===== src/rtl/bcd_pkg.sv =====
// Shared BCD constants and a nibble validity helper for the cascaded decade counter.
package bcd_pkg;

  localparam int         BCD_W   = 4;
  localparam logic [3:0] BCD_MAX = 4'd9;
  localparam logic [3:0] BCD_MIN = 4'd0;

  function automatic logic bcd_valid(input logic [BCD_W-1:0] nib);
    return (nib <= BCD_MAX);
  endfunction

endpackage


===== src/rtl/bcd_digit.sv =====
// One decade: up/down step on carry-in, parallel load, terminal flag for the next stage.
module bcd_digit
  import bcd_pkg::*;
(
  input  logic             clk,
  input  logic             clear_,
  input  logic             up_i,
  input  logic             load_i,
  input  logic [BCD_W-1:0] load_val_i,
  input  logic             cin_i,
  output logic [BCD_W-1:0] digit_o,
  output logic [BCD_W-1:0] next_o,
  output logic             term_o
);

  logic [BCD_W-1:0] digit_q;
  logic [BCD_W-1:0] digit_d;

  // Next digit value: load wins over a carry-in step.
  always_comb begin
    digit_d = digit_q;
    if (load_i) begin
      digit_d = load_val_i;
    end else if (cin_i) begin
      if (up_i) begin
        digit_d = (digit_q == BCD_MAX) ? BCD_MIN : digit_q + 4'd1;
      end else begin
        digit_d = (digit_q == BCD_MIN) ? BCD_MAX : digit_q - 4'd1;
      end
    end else begin
      digit_d = digit_q;
    end
  end

  // Digit register, cleared asynchronously.
  always_ff @(posedge clk or negedge clear_) begin
    if (!clear_) begin
      digit_q <= BCD_MIN;
    end else begin
      digit_q <= digit_d;
    end
  end

  assign term_o  = up_i ? (digit_q == BCD_MAX) : (digit_q == BCD_MIN);
  assign digit_o = digit_q;
  assign next_o  = digit_d;

endmodule


===== src/rtl/bcd_multi_counter.sv =====
// Cascaded BCD up/down counter with validated load, ripple-carry pulse, sticky match and
// invalid-load flags.
module bcd_multi_counter
  import bcd_pkg::*;
#(
  parameter int DIGITS = 4,
  parameter bit WRAP   = 1'b1
) (
  input  logic                    clk,
  input  logic                    clear_,
  input  logic                    enable,
  input  logic                    up,
  input  logic                    load,
  input  logic [BCD_W*DIGITS-1:0] data,
  input  logic [BCD_W*DIGITS-1:0] count_to,
  output logic [BCD_W*DIGITS-1:0] count,
  output logic                    rco,
  output logic                    done,
  output logic                    err
);

  logic [DIGITS-1:0]       term_s;
  logic [DIGITS-1:0]       cin_s;
  logic [BCD_W*DIGITS-1:0] count_s;
  logic [BCD_W*DIGITS-1:0] count_d;
  logic                    data_ok_s;
  logic                    load_ok_s;
  logic                    at_term_s;
  logic                    step_s;
  logic                    rco_q, rco_d;
  logic                    done_q, done_d;
  logic                    err_q, err_d;

  // Load is accepted only when every data nibble is a decimal digit.
  always_comb begin
    data_ok_s = 1'b1;
    for (int i = 0; i < DIGITS; i++) begin
      data_ok_s = data_ok_s & bcd_valid(data[i*BCD_W +: BCD_W]);
    end
  end

  assign load_ok_s = load & data_ok_s;
  assign at_term_s = &term_s;
  // In saturating mode the whole chain is frozen at terminal count.
  assign step_s    = enable & ~load & (WRAP | ~at_term_s);
  assign cin_s[0]  = step_s;

  genvar g;
  generate
    for (g = 0; g < DIGITS; g++) begin : g_digit
      if (g > 0) begin : g_chain
        assign cin_s[g] = cin_s[g-1] & term_s[g-1];
      end
      bcd_digit u_digit (
        .clk        (clk),
        .clear_     (clear_),
        .up_i       (up),
        .load_i     (load_ok_s),
        .load_val_i (data[g*BCD_W +: BCD_W]),
        .cin_i      (cin_s[g]),
        .digit_o    (count_s[g*BCD_W +: BCD_W]),
        .next_o     (count_d[g*BCD_W +: BCD_W]),
        .term_o     (term_s[g])
      );
    end
  endgenerate

  // Flag next-state; an invalid count_to can never equal a valid count.
  always_comb begin
    rco_d  = enable & ~load & at_term_s;
    err_d  = load & ~data_ok_s;
    done_d = (count_d == count_to) | (done_q & ~load);
  end

  // Flag registers.
  always_ff @(posedge clk or negedge clear_) begin
    if (!clear_) begin
      rco_q  <= 1'b0;
      done_q <= 1'b0;
      err_q  <= 1'b0;
    end else begin
      rco_q  <= rco_d;
      done_q <= done_d;
      err_q  <= err_d;
    end
  end

  assign count = count_s;
  assign rco   = rco_q;
  assign done  = done_q;
  assign err   = err_q;

endmodule


===== config.mk =====
export PLATFORM = asap7
export DESIGN_NAME = bcd_multi_counter
export DESIGN_NICKNAME = d
export VERILOG_FILES = /design/src/rtl/bcd_pkg.sv /design/src/rtl/bcd_digit.sv /design/src/rtl/bcd_multi_counter.sv
export SDC_FILE = /design/constraint.sdc
export NUM_CORES = 1
export LEC_CHECK = 0
export BUFFER_PORTS_ARGS = -buffer_cell BUFx4_ASAP7_75t_R
export CAP_MARGIN = 15
export CORE_MARGIN = 3
export CORE_UTILIZATION = 55
export CORNER = BC
export DETAILED_ROUTE_END_ITERATION = 8
export PLACE_DENSITY = 0.78
export SLEW_MARGIN = 30
export SYNTH_ARGS = -nofsm -noshare
export SYNTH_HDL_FRONTEND = slang
export SYNTH_SLANG_ARGS = --single-unit

===== constraint.sdc =====
# times in ps, capacitances in fF
create_clock -name clk -period 564 [get_ports clk]
set_input_delay 112.8 -clock clk [delete_from_list [all_inputs] [get_ports clk]]
set_output_delay 112.8 -clock clk [all_outputs]
set_load 2 [all_outputs]

==> out/metrics.yaml, run 1 <==
rsz0062_at_grt: "false"
period_share: 0.657
grt_pass1_wl_um: 1440
worstPathRequired_ps: 597
clock_latency_ps: 35
pin_count: 56
period_needed_ps: 371
hpwl_um: 760
r2r_setup_slack_ps: 261
crit_type: "in2reg"
coreArea_um2: 63.4
synth-main-ff-cell: "DFFASRHQNx1"
num_rows: 29
antenna_left: 0
grt_max_degree: 30
dieArea_um2: 201
drt_iter0_drc: 155
fin_nets: 395
htreeDepth: 1
vias: 3184
cts_hold_buf: 0
port_buffers: 55
hold_depth: 2
slew_viol_final: 0
crit_path_start_kind: "primary input"
drt_wl_total_um: 952
r2r_start: "g_digit[0].u_digit.digit_o[0]"
track_usage: 0.0555
cts-buffers-inserted: 3
drc: 0
hold_start: "done"
layout_common_cells: "BUFx4 (55), AO21x1 (27), INVx1 (26)"
synth_area_um2: 36.6
clockRootBuffer: "BUFx2"
maxCapViolCount: 0
drt_pass1_iterations: 4
finalClockSkew_ps: 2.86
gp_congestion: 0.593
ir_drop_mv: 2.27
yosysWarnings: 1
max_freq_mhz: 2700
worstHoldPathType: "reg2reg"
vias_per_cell: 7.67
r2r-end: "done"
layout_commonest_cell: "BUFx4"
start_util: 0.577
arrival_ps: 403
grt_pass1_vias: 2818
async_flop_share: 1.00
end_kind: "register"
status: "finished clean"
synth.avg_cell_area_um2: 0.120
clock_path_buffers: 2
yosys_register_bits: 19
place_ws_ps: 157
cts.sinks: 19
layout-drive-gt1-share: 0.420
setup-violations-final: 0
grt-ovfl-total: 0
cts_setup_buffers: 0
post_drt_wl_per_cell_um: 2.29
slew_headroom: 0.518
worst_slew_pin_slew_ps: 154
setup_ws_ps: 193
ys_seq_area_frac: 0.197
area_delta_synth_final_pct: 17.6
hold_viol: 0
clk_pin_slew_ps: 28
powerDensity_mw_per_mm2: 9450
rr_worst_depth: 8
postSynthCellCount: 304
fillers: 368
die_h_um: 14.2
cts_repair_resize_count: 0
worst-path-max-fanout: 29
cts_tree: "built"
leakagePower_nw: 25.0
antenna_cells: 0
synth_cell_types: 42
hold_end: "done"
die_x_um: 14.2
p_total_mw: 0.407
tns_ps: 0
sequential cells by signal, summed over array words and instances (netlist names):
register and count:
done 1, rco 1, g_digit.u_digit.digit_o 16, err 1
how the worst max path moves through the flow:
stage                 to  from  slack (ps)  cells after the start
finish              done    up         193                      9
global route        done  load         189                      9
CTS                 done  load         195                      9
detailed placement  done  load         157                      9
global placement    done  load         160                      9
floorplan           done    up         240                      9
logic make-up (layout without fill, tap and decap cells):
group           after synthesis  in the layout  share of synthesized area
compound gates              106            106                      0.349
xor+xnor                     15             15                     0.0669
buf+inv                      52             87                     0.0912
flops                        19             19                      0.197
other cells                   1             19                    0.00119
simple gates                111            111                      0.295
worst max-delay path, cell delays in order:
cell and delay, ps:
BUFx4 31, INVx1 57, AND4x2 39, AO21x2 26, AND3x4 29, XNOR2x1 20
AOI211x1 20, OA221x2 35, AO32x1 21
through the flow:
stage | area, um2 | hold WS (ps) | util | instances
finish | 43.1 | 47.5 | 0.679 | 415
global route | 43.1 | 49.4 | 0.679 | 415
CTS | 43.1 | 47.4 | 0.679 | 415
detailed placement | 42.6 | 47.0 | 0.672 | 411
global placement | 42.6 | 46.1 | 0.672 | 411
floorplan | 37.4 | 51.0 | - | 322
final cells by class:
class                   count  area [um2]  share of cell area
multi-input cells         232        26.0               0.604
repair buffers             55        5.61               0.130
inverters                  28        1.25              0.0291
clock buffers               4       0.452              0.0105
flip-flops and latches     19        7.20               0.167
tie cells                  19       0.831              0.0193
well taps                  58        1.69              0.0393
synthesized netlist by cell type (2+ instances only):
cell type / count / area (um2)
AND2x2: 14 / 1.22
AND3x1: 23 / 2.01
AND4x1: 14 / 1.43
AND4x2: 2 / 0.233
AND5x1: 3 / 0.350
AO211x2: 4 / 0.933
AO21x1: 27 / 2.36
AO222x2: 2 / 0.350
AO31x2: 2 / 0.467
AO32x1: 4 / 0.467
AOI211x1: 3 / 0.525
AOI21x1: 4 / 0.467
BUFx2: 17 / 1.24
BUFx3: 2 / 0.175
BUFx4f: 2 / 0.233
BUFx6f: 3 / 0.437
DFFASRHQNx1: 19 / 7.20
INVx1: 26 / 1.14
INVx2: 2 / 0.117
NAND2x1: 11 / 0.962
NAND3x1: 2 / 0.321
NOR2x1: 13 / 1.14
NOR3x1: 4 / 0.642
OA211x2: 17 / 1.98
OA21x2: 23 / 2.35
OA31x2: 3 / 0.656
OAI21x1: 10 / 1.17
OAI22x1: 2 / 0.292
OR2x2: 6 / 0.525
OR3x1: 9 / 0.787
OR4x1: 5 / 0.510
OR5x1: 4 / 0.467
XNOR2x1: 3 / 0.525
XNOR2x2: 10 / 1.60
XOR2x2: 2 / 0.321
report_power, final:
part / total (mW) / switching [mW] / internal [mW]
registers: 0.107 / 0.0419 / 0.0648
logic: 0.263 / 0.117 / 0.146
clock network: 0.0375 / 0.0182 / 0.0193
layer usage:
layer | global-route usage | wire, um | part of all wire
M3 | 0.110 | 446 | 0.47
M2 | 0.116 | 329 | 0.35
M5 | 0.0158 | 48 | 0.050
M6 | 0 | 0 | 0
M7 | 0 | 0 | 0
M4 | 0.0277 | 127 | 0.13
Note: power is estimated with default switching activity, not from simulation.
==> inputs of run 2 (changes only) <==
--- a/config.mk
+++ b/config.mk
@@ -5,13 +5,14 @@
 export SDC_FILE = /design/constraint.sdc
 export NUM_CORES = 1
 export LEC_CHECK = 0
+export ABC_AREA = 1
 export BUFFER_PORTS_ARGS = -buffer_cell BUFx4_ASAP7_75t_R
 export CAP_MARGIN = 15
 export CORE_MARGIN = 3
-export CORE_UTILIZATION = 55
+export CORE_UTILIZATION = 52
 export CORNER = BC
 export DETAILED_ROUTE_END_ITERATION = 8
-export PLACE_DENSITY = 0.78
+export PLACE_DENSITY = 0.77
 export SLEW_MARGIN = 30
 export SYNTH_ARGS = -nofsm -noshare
 export SYNTH_HDL_FRONTEND = slang
==> constraint.sdc (replaced) <==
# times in ps, capacitances in fF
create_clock -name clk -period 330 [get_ports clk]
set_input_delay 66 -clock clk [delete_from_list [all_inputs] [get_ports clk]]
set_output_delay 66 -clock clk [all_outputs]
set_load 2 [all_outputs]
==> run 2 against run 1 <==
Net effect: worst setup slack got worse by 140 ps; final area rose by 6.9%; largest cell class unchanged; wire length shrank 8.3%; cell count up 11%; global-route usage shrank 0.53 points; combinational power increased by 110%; count of clock-buffer cells in the layout stayed put; worst hold slack worse by 18 ps.
==> out/metrics.yaml, run 2 <==
die_h_um: 14.6  # +3.4%
arrival_ps: 303  # -100 ps
start_util: 0.540  # -0.0372
synth_common_cells: "NAND2x1 (54), NOR2x1 (44), OAI21x1 (43), INVx1 (41), AOI21x1 (37)"
hold_slack_ps: 29.2  # -18.4 ps
cts_tree: "built"
maxCapViolCount: 0  # unchanged
cts_hold_buf: 0  # unchanged
gp_congestion: 0.565  # -4.8%
grt_pass1_wl_um: 1400  # -2.6%
synth_area_leaders: "DFFASRHQNx1 (19%), OAI21x1 (13%), NAND2x1 (12%), AOI21x1 (11%), NOR2x1 (9.9%)"
synth_xor_area_frac: 0.0676  # +0.000714
cts.sinks: 19  # unchanged
ir_drop_mv: 3.24  # +43%
synth_cell_types: 35  # -17%
place_area_um2: 45.6  # +7.0%
crit_type: "reg2reg"
synth.most_common_cell: "NAND2x1"
place_ws_ps: 34.4  # -122 ps
powerDensity_mw_per_mm2: 17800  # +88%
drt_iter0_drc: 76  # -51%
dieArea_um2: 214  # +6.9%
finalNonFillerCells: 462  # +11%
area_delta_synth_final_pct: 18.7
cts_setup_buffers: 0  # unchanged
crit_path_start_kind: "register"
slew_viol_final: 0  # unchanged
grt_pass1_vias: 2830  # +0.43%
layout_common_cells: "BUFx4 (55), NAND2x1 (54), NOR2x1 (44)"
htreeDepth: 1  # unchanged
largest_reg_flops: 16  # unchanged
vias: 2879  # -9.6%
pin_count: 56  # unchanged
yosys_register_bits: 19  # unchanged
layout-drive-gt1-share: 0.270  # -0.150
antenna_cells: 0  # unchanged
synth_comb_area_leader: "simple AND/OR/NAND/NOR gates"
max_freq_mhz: 3580
slew_headroom: 0.714  # +0.197
rsz0062_at_grt: "false"
grt_max_degree: 20  # -33%
p_total_mw: 0.818  # +100%
async_flop_share: 1.00  # unchanged
setup-violations-final: 0  # unchanged
coreArea_um2: 71.9  # +13%
drt_pass1_iterations: 4  # unchanged
clock_latency_ps: 35  # about the same
status: "finished clean"
ys_seq_area_frac: 0.186  # -0.0112
worst_slew_pin_slew_ps: 91.4  # -63.0 ps
drc: 0  # unchanged
worst-path-max-fanout: 9  # -69%
period_needed_ps: 279
synth-main-ff-cell: "DFFASRHQNx1"
postSynthCellCount: 335  # +10%
clock_path_buffers: 2  # unchanged
yosysWarnings: 1  # unchanged
clk_pin_slew_ps: 29  # +2 ps
end_kind: "register"
setup_ws_ps: 50.7  # -143 ps
track_usage: 0.0502  # -0.00526
drt_wl_total_um: 873  # -8.3%
port_buffers: 55  # unchanged
cts-buffers-inserted: 3  # unchanged
antenna_left: 0  # unchanged
synth_simple_gate_area_frac: 0.362  # +0.0674
period_share: 0.846
synth_compound_area_frac: 0.271  # -0.0776
post_drt_wl_per_cell_um: 1.89  # -18%
worstHoldPathType: "in2async"
synth.avg_cell_area_um2: 0.116  # -3.8%
num_rows: 31  # +6.9%
worstPathRequired_ps: 354  # -243 ps
hpwl_um: 770  # +1.3%
final_util: 0.641  # -0.0382
layout_commonest_cell: "BUFx4"
tns_ps: 0  # unchanged
fin_nets: 438  # +11%
synth_top_cell_by_area: "DFFASRHQNx1"
clockRootBuffer: "BUFx2"
finalClockSkew_ps: 2.76  # -0.0928 ps
synth_top_area_share: 0.186  # -0.0112
cts_repair_resize_count: 0  # unchanged
leakagePower_nw: 25.9  # +3.5%
fin_area_um2: 46.1  # +6.9%
rr_worst_depth: 11  # +3
vias_per_cell: 6.23  # -19%
synthAdderAreaFrac: 0  # unchanged
die_x_um: 14.6  # +3.4%
grt-ovfl-total: 0  # unchanged
hold_viol: 0  # unchanged
synth_area_um2: 38.8  # +6.0%
post-place-cells: 458  # +11%
[run 2: cells by family after synthesis]
kind of cell	after synthesis
buffers and inverters	67
other	1
XOR/XNOR	16
flip-flops	19
AO/OA/AOI/OAI	92
AND/OR/NAND/NOR	140
[run 2: power by group]
part	switching (mW)	internal, mW	total [mW]	leakage (nW)
sequential	0.0721	0.118	0.191	2.20
combinational	0.319	0.245	0.563	23.3
clock	0.0313	0.0329	0.0642	0.359
total	0.422	0.396	0.818	25.9
[run 2: path summary, 6_finish.rpt]
| check | slack [ps] | start | to |
|---|---|---|---|
| setup / recovery | 51 | g_digit[1].u_digit.digit_o[1] | done |
| hold / removal | 29 | clear_ | g_digit[3].u_digit.digit_o[1] |
| setup reg to reg | 51 | g_digit[1].u_digit.digit_o[1] | done |
| hold reg to reg | 50 | done | done |
| max in group asynchronous | 284 | clear_ | g_digit[1].u_digit.digit_o[2] |
| min in group clk | 49 | data[4] | g_digit[1].u_digit.digit_o[0] |
[run 2: per-layer routing]
layer  vias up  wire length, um  GRT usage
M1        1161                -          -
M2        1545              303      0.103
M3         141              393     0.0932
M4          32              122     0.0310
M5           0               54     0.0186
M6           0                0          0
M7           -                0          0
[run 2: final cells by class]
type	instances	area (um2)
Multi-Input combinational cell	248	27.2
Clock buffer	4	0.452
Sequential cell	19	7.20
Fill cell	463	25.8
Timing Repair Buffer	60	6.05
Tie cell	19	0.831
Inverter	50	2.49
Tap cell	62	1.81
[run 2: worst max-delay path, stage by stage, from the launching register on]
cell	delay [ps]
DFFASRHQNx1	74
NAND3x1	35
NOR2x1	13
OAI21x1	25
NOR2x2	25
NAND2x2	19
NAND2x1	10
AOI21x1	12
XNOR2x2	27
NOR2x1	9
NAND2x1	8
OAI21x1	9
